**src/rtl/gumnut_ctx_stack.sv**
```systemverilog
// Return-address/flag context stack for the Gumnut core (jsb/ret and int/reti frames).
// Define GUMNUT_STACK_OVF_TRAP_EN to drop pushes when full and raise ovf_o; otherwise it wraps circularly.
module gumnut_ctx_stack #(
    parameter int ADDR_W = 12,
    parameter int DEPTH  = 8
) (
    input  logic                       clk_i,
    input  logic                       rst_i,
    input  logic                       push_i,
    input  logic                       pop_i,
    input  logic                       int_i,
    input  logic [ADDR_W-1:0]          pc_i,
    input  logic                       z_i,
    input  logic                       c_i,
    output logic [ADDR_W-1:0]          top_pc_o,
    output logic                       top_z_o,
    output logic                       top_c_o,
    output logic                       top_int_o,
    output logic [$clog2(DEPTH+1)-1:0] level_o,
    output logic                       empty_o,
    output logic                       full_o,
    output logic                       ovf_o,
    output logic                       unf_o,
    output logic                       mismatch_o
);

    localparam int PTR_W = $clog2(DEPTH);
    localparam int LVL_W = $clog2(DEPTH+1);
    localparam int EW    = ADDR_W + 3;

    logic [EW-1:0]    mem [DEPTH];
    logic [PTR_W-1:0] ptr_q;
    logic [LVL_W-1:0] level_q;
    logic [EW-1:0]    top_q;
    logic             unf_q;
    logic             mismatch_q;
    logic             empty;
    logic             full;
    logic [EW-1:0]    new_entry;
    logic [EW-1:0]    below_entry;
    logic             wr_en;
    logic [PTR_W-1:0] wr_addr;

    assign empty       = (level_q == '0);
    assign full        = (level_q == LVL_W'(DEPTH));
    assign new_entry   = {int_i, z_i, c_i, pc_i};
    // ptr_q points at the next free slot, so the entry under the top sits two below it
    assign below_entry = mem[ptr_q - PTR_W'(2)];

    always_comb begin
        wr_en   = 1'b0;
        wr_addr = ptr_q;
        if (push_i && pop_i) begin
            wr_en = 1'b1;
            if (!empty) wr_addr = ptr_q - PTR_W'(1);
        end else if (push_i) begin
`ifdef GUMNUT_STACK_OVF_TRAP_EN
            wr_en = !full;
`else
            wr_en = 1'b1;
`endif
        end
    end

    // Storage is never reset; the top register masks its contents while empty.
    always_ff @(posedge clk_i) begin
        if (wr_en && !rst_i) mem[wr_addr] <= new_entry;
    end

`ifdef GUMNUT_STACK_OVF_TRAP_EN
    logic ovf_q;
`endif

    always_ff @(posedge clk_i) begin
        if (rst_i) begin
            ptr_q      <= '0;
            level_q    <= '0;
            top_q      <= '0;
            unf_q      <= 1'b0;
            mismatch_q <= 1'b0;
`ifdef GUMNUT_STACK_OVF_TRAP_EN
            ovf_q      <= 1'b0;
`endif
        end else if (push_i && pop_i) begin
            top_q <= new_entry;
            if (empty) begin
                ptr_q   <= ptr_q + PTR_W'(1);
                level_q <= level_q + LVL_W'(1);
                unf_q   <= 1'b1;
            end else if (int_i != top_q[EW-1]) begin
                mismatch_q <= 1'b1;
            end
        end else if (push_i) begin
            if (!full) begin
                ptr_q   <= ptr_q + PTR_W'(1);
                level_q <= level_q + LVL_W'(1);
                top_q   <= new_entry;
            end else begin
`ifdef GUMNUT_STACK_OVF_TRAP_EN
                ovf_q <= 1'b1;
`else
                ptr_q <= ptr_q + PTR_W'(1);
                top_q <= new_entry;
`endif
            end
        end else if (pop_i) begin
            if (empty) begin
                unf_q <= 1'b1;
            end else begin
                ptr_q   <= ptr_q - PTR_W'(1);
                level_q <= level_q - LVL_W'(1);
                top_q   <= (level_q == LVL_W'(1)) ? '0 : below_entry;
                if (int_i != top_q[EW-1]) mismatch_q <= 1'b1;
            end
        end
    end

`ifdef GUMNUT_STACK_OVF_TRAP_EN
    assign ovf_o = ovf_q;
`else
    assign ovf_o = 1'b0;
`endif

    assign top_int_o  = top_q[EW-1];
    assign top_z_o    = top_q[EW-2];
    assign top_c_o    = top_q[EW-3];
    assign top_pc_o   = top_q[ADDR_W-1:0];
    assign level_o    = level_q;
    assign empty_o    = empty;
    assign full_o     = full;
    assign unf_o      = unf_q;
    assign mismatch_o = mismatch_q;

endmodule
```
**config.mk**
```make
export PLATFORM = asap7
export DESIGN_NAME = gumnut_ctx_stack
export DESIGN_NICKNAME = d
export VERILOG_FILES = /design/src/rtl/gumnut_ctx_stack.sv
export SDC_FILE = /design/constraint.sdc
export NUM_CORES = 1
export LEC_CHECK = 0
export BUFFER_PORTS_ARGS = -buffer_cell BUFx2_ASAP7_75t_R
export CAP_MARGIN = 20
export CORE_MARGIN = 1.5
export CORE_UTILIZATION = 39
export CORNER = WC
export CTS_CLUSTER_DIAMETER = 20
export DETAILED_ROUTE_END_ITERATION = 7
export PLACE_DENSITY = 0.66
export SETUP_SLACK_MARGIN = 5.0
export SKIP_CTS_REPAIR_TIMING = 1
export SLEW_MARGIN = 20
export SYNTH_ARGS = -nofsm -noshare
export SYNTH_HDL_FRONTEND = slang
export SYNTH_SLANG_ARGS = --single-unit
```
**constraint.sdc**
```tcl
# times in ps, capacitances in fF
create_clock -name clk_i -period 920 [get_ports clk_i]
set_input_delay 184 -clock clk_i [delete_from_list [all_inputs] [get_ports clk_i]]
set_output_delay 184 -clock clk_i [all_outputs]
set_load 1 [all_outputs]
```
# Word-level counts from Yosys, hierarchy flattened
# Memories as Yosys holds them, arrays and structs flattened.
# Cells that the tools add are included.
# word_totals
regBits	24
mem_count	1
ram_bits	120
# op_classes
eq_ne	7
muxes	30
addsub	5
reduce_logical	10
# mem_list
memory	depth	width	rd	rd_ports_with_merged_regs	write_ports	line_no	source
mem	8	15	1	0	1	31	logic [EW-1:0] mem [DEPTH];
# op_table
op	count
2-to-1 mux 15 bit	5
2-to-1 mux 4 bit	6
2-to-1 mux 3 bit	6
2-to-1 mux 1 bit	13
!= test 3 x 2 -> 1 bit (second input constant)	2
AND reduction 2 bit	3
adder 4 x 1 -> 4 bit (second input constant)	1
equality test 4 x 1 -> 1 bit (second input constant)	1
equality test 4 bit (second input constant)	1
logical NOT 4 bit	1
AND reduction 4 bit	1
subtractor 4 x 1 -> 4 bit (second input constant)	1
adder 3 x 1 -> 3 bit (second input constant)	1
nonzero test 3 bit	1
subtractor 3 x 1 -> 3 bit (second input constant)	1
subtractor 3 x 2 -> 3 bit (second input constant)	1
logical AND 1 bit	2
!= test 2 x 1 -> 1 bit (second input constant)	1
!= test 2 bit (second input constant)	1
nonzero test 2 bit	1
logical NOT 1 bit	1
!= test 1 bit	1

# Longest topological paths before layout
# Gate-level depths: netlist of the first run.
# An unclocked memory read counts as a cell.
# depth
word_depth	7
mapped_depth	8
ltp_nobuf	5

# Least setup slack after synthesis of the first run
# No wires, ideal clock.
# synth_path
path_kind	input -> register
from	input port push_i
to	memory mem[5][10] (netlist bit)
required_ps	891.8
cell_stages	7
path_buffers	2
t_arrival_ps	464.8
setup_slack_ps	427.0
setup_time_ps	28.2
cell_sequence	BUFx4f -> NAND2x1 -> OR4x2 -> OA21x2 -> NOR2x2 -> BUFx6f -> OA21x2
# synth_via
elab_chain_len	5
elab_cells_between_ends	7
# synth_rtl
item	line_no	source
start, declared	9	input logic push_i,
2-to-1 mux 1 bit / logical AND 1 bit (equally long branches)	56, 53	
2-to-1 mux 1 bit	53	if (push_i && pop_i) begin
logical AND 1 bit	67	if (wr_en && !rst_i) mem[wr_addr] <= new_entry;
2-to-1 mux 1 bit	67	
2-to-1 mux 1 bit (not written as such)	67	
end, declared	31	
# Parallel ways exist; a longest one is shown, timed or not.

# Worst setup path in the final report of the first run
# layout_path
from	register level_q[2], in the netlist level_o[2]
to	output port empty_o
# layout_via
elab_chain_len	1
# layout_rtl
item	line_no	source
start, declared	33	logic [LVL_W-1:0] level_q;
start signal, assigned	88	level_q <= level_q + LVL_W'(1);
start signal, assigned	96	level_q <= level_q + LVL_W'(1);
start signal, assigned	111	level_q <= level_q - LVL_W'(1);
logical NOT 4 bit	44	assign empty = (level_q == '0);
end, declared	20	output logic empty_o,
# No other way between the ends.

==> run_results.csv, run 1 <==
group,metric,value,unit
grt,grt_pass1_vias,6097,
job,maxCapViolCount,0,
final_layout,diodes,0,
synthesis,ys_seq_area_share,40.66,%
worst_setup_path,start_kind,"flop",
final_layout,drive_gt1_share,36.78,%
worst_setup_path,cp.arrival,393,ps
synthesis,synth_area,103.3,um^2
synthesis,ys_seq_elements,144,
cts,htree_num_levels,4,
synthesis,ys_async_sr_fraction,0,%
worst_setup_path,cp_slowest_cell,"DFFHQNx1",
power_and_ir_drop,p_leak,1293,nW
cts,insertion_delay,126,ps
route,vias,6986,
cts,cts_tree,"done",
route,ant_nets,0,
place,dp_hpwl,1353,um
final_layout,fin_nets,828,
timing,whs,75.13,ps
grt,grt_pass1_wl,3278,um
final_layout,n_fill_cell,1256,
timing,fin_ws,342.6,ps
final_layout,syn_to_final_growth,5.859,%
route,drt-vias-per-instance,7.440,
timing,max_slew.worst_pin.slew,227.7,ps
timing,fin_setup_tns,0,ps
timing,relSlewSlack,28.86,%
worst_setup_path,crit_path_max_fanout,15,
synthesis,synthCells,813,
floorplan,dieHeight,19.27,um
timing,rsz0062_at_grt,"false",
cts,cts_root_buffer,"BUFx4",
worst_setup_path,cp.required,736,ps
route,drc,0,
route,wl,2130,um
synthesis,postSynthAreaPerCell,0.1270,um^2
timing,hold_viol,0,
floorplan,fp-row-count,59,
place,post-place-ws,257.4,ps
min_path,hp-class,"primary input to flop",
route,drt-m2-wl,948,um
timing,fin_crit,577.4,ps
timing,fin_skew,9.239,ps
status,status,"finished, final reports clean",
power_and_ir_drop,ir_drop,2.518,mV
worst_setup_path,crit_start,"level_o[2]",
route,drtIter0Drc,164,
floorplan,coreArea,258.9,um^2
cts,cts_buffer_depth,2,
synthesis,ys.flop_type,"DFFHQNx1",
place,io_buffers,41,
worst_setup_path,crit_chain,"AND4x2 -> BUFx2",
grt,overflow,0,
worst_setup_path,crit_path_end_kind,"primary output",
floorplan,start_util,39.88,%
synthesis,ys_warn_count,1,
route,dr_wl_m3,988,um
worst_setup_path,cp.buffers_inverters,1,
worst_setup_path,crit_type,"flop to primary output",
power_and_ir_drop,pwr_density_cell,6398,nW/um^2
grt,grt_start_max_net_pins,66,
min_path,min_from,"rst_i",
cts,path_clk_slew,24,ps
timing,setup_viol,0,
floorplan,die_w,19.27,um
route,m4_length,147,um
cts,numCtsBuffers,17,
route,wl_per_cell,2.268,um
floorplan,top_level_ports,43,
worst_setup_path,cp_top_family,"flip-flops",
cts,cts_sinks,144,
synthesis,synthesis.nets,832,
place,gp_congestion,0.5530,
worst_setup_path,cpPeakStageDelay,109,ps
worst_setup_path,r2r-start,"ptr_q[0]",
grt,track_usage,7.016,%
floorplan,die_area,371.4,um^2
synthesis,synth_cell_types,34,
route,top_layer_used,"M5",
timing,max_freq,1732,MHz
timing,timing.final.max_slew_violations,0,
timing,fin_crit_sh,62.76,%
route,drtPass1Iterations,3,
[flip-flops by register name, indices dropped and copies added (netlist names)]
signal,count
mismatch_o,1
unf_o,1
ptr_q,3
top_q,15
level_o,4
mem,120
[stage by stage]
step / cells / total power [mW] / instance area, um^2 / util, %
final: 939 / 0.6994 / 109.3 / 42.22
after global routing: 939 / 0.7211 / 109.3 / 42.22
after CTS: 937 / 0.6969 / 109.0 / 42.09
after detailed placement: 906 / 0.5539 / 103.6 / 40.00
after global placement: 906 / 0.5530 / 103.6 / 40.00
after floorplan: 813 / 0.5363 / 103.3 / -
[power breakdown]
| part | switching [mW] | internal [mW] | total [mW] |
|---|---|---|---|
| Clock | 0.0576 | 0.0882 | 0.146 |
| Combinational | 0.114 | 0.142 | 0.256 |
| Sequential | 0.0363 | 0.260 | 0.297 |
| Total | 0.208 | 0.490 | 0.699 |
[worst paths after layout]
| path | end | slack [ps] | depth (start not counted) |
|---|---|---|---|
| max | empty_o | 343 | 2 |
| max reg2reg | top_q[9] | 378 | 8 |
| min | level_o[0] | 75 | 2 |
| min reg2reg | mem[4][10] | 96 | 2 |
[cell type report]
| type | instances | area, um^2 | area share, % |
|---|---|---|---|
| inverter | 88 | 3.849 | 3.521 |
| tap | 118 | 3.441 | 3.148 |
| clock inverter | 5 | 0.4374 | 0.4001 |
| multi-input combinational | 507 | 50.68 | 46.36 |
| clock buffer | 26 | 4.957 | 4.535 |
| tie | 1 | 0.04374 | 0.04001 |
| sequential | 144 | 42.02 | 38.44 |
| timing repair buffer | 50 | 3.893 | 3.561 |
[cell families (layout without fill, tap and decap cells)]
kind of cell	Yosys count	after routing	synth area share, %
AO/OA/AOI/OAI	247	247	25.99
XOR/XNOR	8	8	1.242
buffers and inverters	161	169	10.22
AND/OR/NAND/NOR	252	252	21.84
other	1	1	0.04235
flip-flops	144	144	40.66
[worst register-to-register path: cells and delay by family, from the launching register on]
family	cells	stage delay (ps)
flops	1	141
simple gates	2	59
compound gates	3	136
buf+inv	3	196
[cell usage after synthesis (4+ instances only)]
| library cell | n | share of area (%) |
|---|---|---|
| AO21x1 | 31 | 2.6 |
| OR3x1 | 46 | 3.9 |
| BUFx2 | 44 | 3.1 |
| XNOR2x2 | 7 | 1.1 |
| AO211x2 | 4 | 0.90 |
| OAI21x1 | 5 | 0.56 |
| AND3x1 | 32 | 2.7 |
| DFFHQNx1 | 144 | 41 |
| AO21x2 | 7 | 0.69 |
| AND2x2 | 11 | 0.93 |
| BUFx3 | 11 | 0.93 |
| BUFx4f | 7 | 0.79 |
| NAND2x1 | 142 | 12 |
| OA21x2 | 121 | 12 |
| AO22x1 | 13 | 1.7 |
| OA211x2 | 59 | 6.7 |
| BUFx6f | 10 | 1.4 |
| OR4x1 | 7 | 0.69 |
| INVx1 | 88 | 3.7 |
[layout by cell type, fill, tap and decap left out, types with 11 or more instances in the layout]
cell type,instances
AND2x2,11
AND3x1,32
AO21x1,31
AO22x1,13
BUFx10,20
BUFx2,48
DFFHQNx1,143
INVx1,88
NAND2x1,142
OA211x2,59
OA21x2,121
OR3x1,46
[routing by layer]
metal / vias up / track usage (%)
M1: 2711 / -
M2: 3891 / 17.58
M3: 340 / 13.25
M4: 44 / 1.991
M5: 0 / 1.496
M6: 0 / 0
M7: - / 0
No activity file was read; power rests on OpenSTA's default activity.
==> run 2, diff against run 1 <==
--- a/config.mk
+++ b/config.mk
@@ -12,7 +12,7 @@
 export CORNER = WC
 export CTS_CLUSTER_DIAMETER = 20
 export DETAILED_ROUTE_END_ITERATION = 7
-export PLACE_DENSITY = 0.66
+export PLACE_DENSITY = 0.68
 export SETUP_SLACK_MARGIN = 5.0
 export SKIP_CTS_REPAIR_TIMING = 1
 export SLEW_MARGIN = 20
==> constraint.sdc (replaced) <==
# times in ps, capacitances in fF
create_clock -name clk_i -period 530 [get_ports clk_i]
set_input_delay 106 -clock clk_i [delete_from_list [all_inputs] [get_ports clk_i]]
set_output_delay 106 -clock clk_i [all_outputs]
set_load 1 [all_outputs]
==> run 2 against run 1 <==
Die area unchanged. Critical path depth up 3. Cell area up 2.1%. Largest cell class unchanged. Largest power group unchanged. Highest routed layer unchanged.
==> run_results.csv, run 2 (same netlist as run 1, synthesis figures left out) <==
group,metric,value,unit
status,status,"finished, final reports clean",
timing,max_slew.worst_pin.slew,214.6,ps
floorplan,top_level_ports,43,
worst_setup_path,rrSetupSlack,31,ps
worst_setup_path,crit_start,"level_o[1]",
place,place_inst,924,
worst_setup_path,crit_path_max_fanout,16,
power_and_ir_drop,p_leak,1337,nW
floorplan,coreArea,258.9,um^2
timing,whs,22.81,ps
worst_setup_path,cp.arrival,601,ps
worst_setup_path,crit_type,"flop to flop",
timing,fin_crit,499.3,ps
timing,timing.final.max_slew_violations,0,
min_path,min_from,"rst_i",
place,postPlaceCellArea,105.2,um^2
route,drt-vias-per-instance,7.375,
worst_setup_path,crit_path_end_kind,"flop",
power_and_ir_drop,pwr_density_cell,11080,nW/um^2
route,drtIter0Drc,158,
worst_setup_path,r2r-start,"level_o[1]",
place,gp_congestion,0.5450,
grt,track_usage,7.077,%
cts,cts_tree,"done",
timing,fin_crit_sh,94.20,%
timing,fin_setup_tns,0,ps
cts,numCtsBuffers,17,
route,ant_nets,0,
grt,overflow,0,
cts,htree_num_levels,4,
final_layout,diodes,0,
worst_setup_path,cp.required,632,ps
power_and_ir_drop,power,1.238,mW
final_layout,final_cell_mix,"DFFHQNx1 (143), NAND2x1 (142), OA21x2 (121)",
grt,grt_pass1_vias,6153,
min_path,hp-class,"primary input to flop",
final_layout,regMostFlops,"mem",
floorplan,start_util,39.88,%
final_layout,drive_gt1_share,38.14,%
route,wl_per_cell,2.252,um
place,post-place-ws,40.61,ps
cts,path_clk_slew,24,ps
final_layout,layout.cells.non_filler,957,
timing,fin_ws,30.74,ps
timing,rsz0062_at_grt,"false",
power_and_ir_drop,ir_drop,4.178,mV
floorplan,dieHeight,19.27,um
final_layout,final_util,43.13,%
route,drtPass1Iterations,4,
place,dp_hpwl,1428,um
place,io_buffers,41,
worst_setup_path,start_kind,"flop",
grt,grt_start_max_net_pins,69,
floorplan,die_area,371.4,um^2
floorplan,fp-row-count,59,
cts,insertion_delay,126,ps
grt,grt_pass1_wl,3324,um
timing,fin_skew,9.138,ps
final_layout,fin_nets,845,
route,drc,0,
cts,cts_buffer_depth,2,
final_layout,syn_to_final_growth,8.132,%
timing,setup_viol,0,
timing,relSlewSlack,32.94,%
timing,hold_viol,0,
cts,cts_root_buffer,"BUFx4",
job,maxCapViolCount,0,
floorplan,die_w,19.27,um
final_layout,largest_reg_flops,120,
cts,cts_sinks,144,
route,wl,2155,um
final_layout,layout_commonest_cell,"DFFHQNx1",
final_layout,final_cell_area,111.7,um^2
timing,max_freq,2003,MHz
route,vias,7058,
-- run 2: cell count changes in the layout (fill, tap and decap cells not counted), sizes merged --
| cell | change |
|---|---|
| BUF | +13 |
| INV | +3 |
| CKINVDC | +2 |
-- run 2: worst max-delay path: stages (launching register included) --
cell and delay, ps:
DFFHQNx1 104, AND4x2 107, NOR2x1 51, OA21x2 82
NOR2x2 71, OA21x2 53
-- run 2: area by class of cell --
type | instances | area [um^2]
clock inverters | 10 | 1.429
clock buffers | 22 | 4.957
flip-flops and latches | 144 | 42.02
repair buffers | 67 | 5.249
well taps | 118 | 3.441
tie cells | 1 | 0.04374
inverters | 88 | 3.849
fillers | 1251 | 147.3
multi-input cells | 507 | 50.68
-- run 2: path summary, 6_finish.rpt --
path                                    to  depth (start not counted)
worst max-delay path            mem[5][10]                          5
worst min register to register  mem[4][10]                          2
worst min-delay path            level_o[0]                          3
worst max register to register  mem[5][10]                          5
-- run 2: power breakdown --
group | internal, mW | switching, mW
clock | 0.165 | 0.110
combinational | 0.246 | 0.200
sequential | 0.452 | 0.0627
-- run 2: layer usage --
layer	vias up	global-route usage, %	routed length, um
M3	360	13.61	1029
M1	2746	-	-
M6	0	0	0
M2	3905	17.12	881
M5	0	1.637	45
M7	-	0	0
M4	47	2.201	199
==> run 3, diff against run 2 <==
==> constraint.sdc (replaced) <==
# times in ps, capacitances in fF
create_clock -name clk_i -period 530 [get_ports clk_i]
set_input_delay 26.5 -clock clk_i [delete_from_list [all_inputs] [get_ports clk_i]]
set_output_delay 26.5 -clock clk_i [all_outputs]
set_load 1 [all_outputs]
==> run 3 against run 2 <==
Via count is 5.5% higher. Count of clock-buffer cells in the layout is 3 higher. Global-route usage increased by 0.094 points. Critical path depth did not move. Largest power group unchanged. Flip-flop and latch count did not move. Combinational power grew 2%.
==> run_results.csv, run 3 (same netlist as run 1, synthesis figures left out) <==
group,metric,value,unit
worst_setup_path,crit_path_end_kind,"flop",
timing,max_freq,2107,MHz
timing,fin_skew,7.487,ps
status,status,"finished, final reports clean",
route,top_layer_used,"M5",
floorplan,die_w,19.27,um
cts,cts_sinks,144,
cts,cts_tree,"done",
route,drtPass1Iterations,3,
route,m4_length,207,um
route,wl_per_cell,2.266,um
route,wl,2286,um
cts,path_clk_slew,23,ps
final_layout,regMostFlops,"mem",
final_layout,final_cell_mix,"DFFHQNx1 (143), NAND2x1 (142), OA21x2 (121)",
floorplan,top_level_ports,43,
cts,cts_root_buffer,"BUFx4",
grt,grt_start_max_net_pins,45,
job,maxCapViolCount,0,
route,drtIter0Drc,144,
cts,numCtsBuffers,17,
place,place_inst,930,
timing,setup_viol,0,
power_and_ir_drop,ir_drop,4.346,mV
timing,whs,3.889,ps
grt,grt_pass1_wl,3325,um
power_and_ir_drop,p_leak,1399,nW
place,dp_hpwl,1456,um
cts,insertion_delay,124,ps
grt,track_usage,7.171,%
place,gp_congestion,0.5607,
grt,grt_pass1_vias,6124,
min_path,hp-class,"primary input to flop",
final_layout,largest_reg_flops,120,
timing,relSlewSlack,37.30,%
worst_setup_path,crit_path_max_fanout,15,
final_layout,final_cell_area,115.4,um^2
worst_setup_path,crit_type,"flop to flop",
place,postPlaceCellArea,105.9,um^2
final_layout,diodes,0,
timing,fin_crit,474.5,ps
final_layout,syn_to_final_growth,11.75,%
worst_setup_path,cp.arrival,576,ps
final_layout,layout_commonest_cell,"DFFHQNx1",
final_layout,drive_gt1_share,41.75,%
grt,overflow,0,
route,ant_nets,0,
floorplan,fp-row-count,59,
final_layout,fin_nets,900,
floorplan,die_area,371.4,um^2
timing,timing.final.max_slew_violations,0,
floorplan,start_util,39.88,%
route,drc,0,
timing,rsz0062_at_grt,"false",
route,drt-m2-wl,970,um
timing,max_slew.worst_pin.slew,200.7,ps
route,dr_wl_m3,1058,um
worst_setup_path,start_kind,"flop",
timing,fin_crit_sh,89.53,%
timing,hold_viol,0,
worst_setup_path,cp.required,631,ps
floorplan,coreArea,258.9,um^2
floorplan,dieHeight,19.27,um
timing,fin_setup_tns,0,ps
place,io_buffers,41,
cts,cts_buffer_depth,2,
final_layout,final_util,44.57,%
power_and_ir_drop,pwr_density_cell,10790,nW/um^2
final_layout,layout.cells.non_filler,1009,
route,vias,7443,
cts,htree_num_levels,4,
route,drt-vias-per-instance,7.377,
-- run 3: worst paths after layout --
check	start	to	slack (ps)	depth (start not counted)
worst max-delay path	level_o[3]	mem[3][10]	55	5
worst min-delay path	pc_i[0]	top_q[0]	4	4
worst max register to register	level_o[3]	mem[3][10]	55	5
worst min register to register	mem[4][10]	mem[4][10]	97	2
-- run 3: per-stage QoR --
step / total power [mW] / setup slack (ps)
final: 1.246 / 55.49
after global routing: 1.282 / 50.94
after CTS: 1.240 / 68.12
after detailed placement: 0.9715 / 69.56
after global placement: 0.9703 / 70.67
after floorplan: 0.9300 / 114.4
-- run 3: report_power, final --
| group | switching (mW) | leakage (nW) | total, mW | internal [mW] |
|---|---|---|---|---|
| combinational | 0.204 | 828 | 0.459 | 0.254 |
| sequential | 0.0612 | 450 | 0.514 | 0.452 |
| clock | 0.0989 | 121 | 0.273 | 0.174 |
-- run 3: worst max-delay path, stage by stage (launching register included) --
cell,delay (ps)
DFFHQNx1,93
AND4x2,104
NOR2x1,51
OA21x2,70
NOR2x2,70
OA21x2,54
-- run 3: routing by layer --
layer  vias up  GRT usage, %
M1        2853             -
M2        4106         17.84
M3         434         13.53
M4          50         1.717
M5           0         2.005
M6           0             0
M7           -             0
-- run 3: final cells by class --
cell class / instances / area (um^2)
Fill cell: 1274 / 143.5
Multi-Input combinational cell: 507 / 50.68
Sequential cell: 144 / 42.02
Timing Repair Buffer: 122 / 9.521
Clock buffer: 25 / 5.482
Inverter: 88 / 3.849
Tap cell: 118 / 3.441
Clock inverter: 4 / 0.3645
Tie cell: 1 / 0.04374
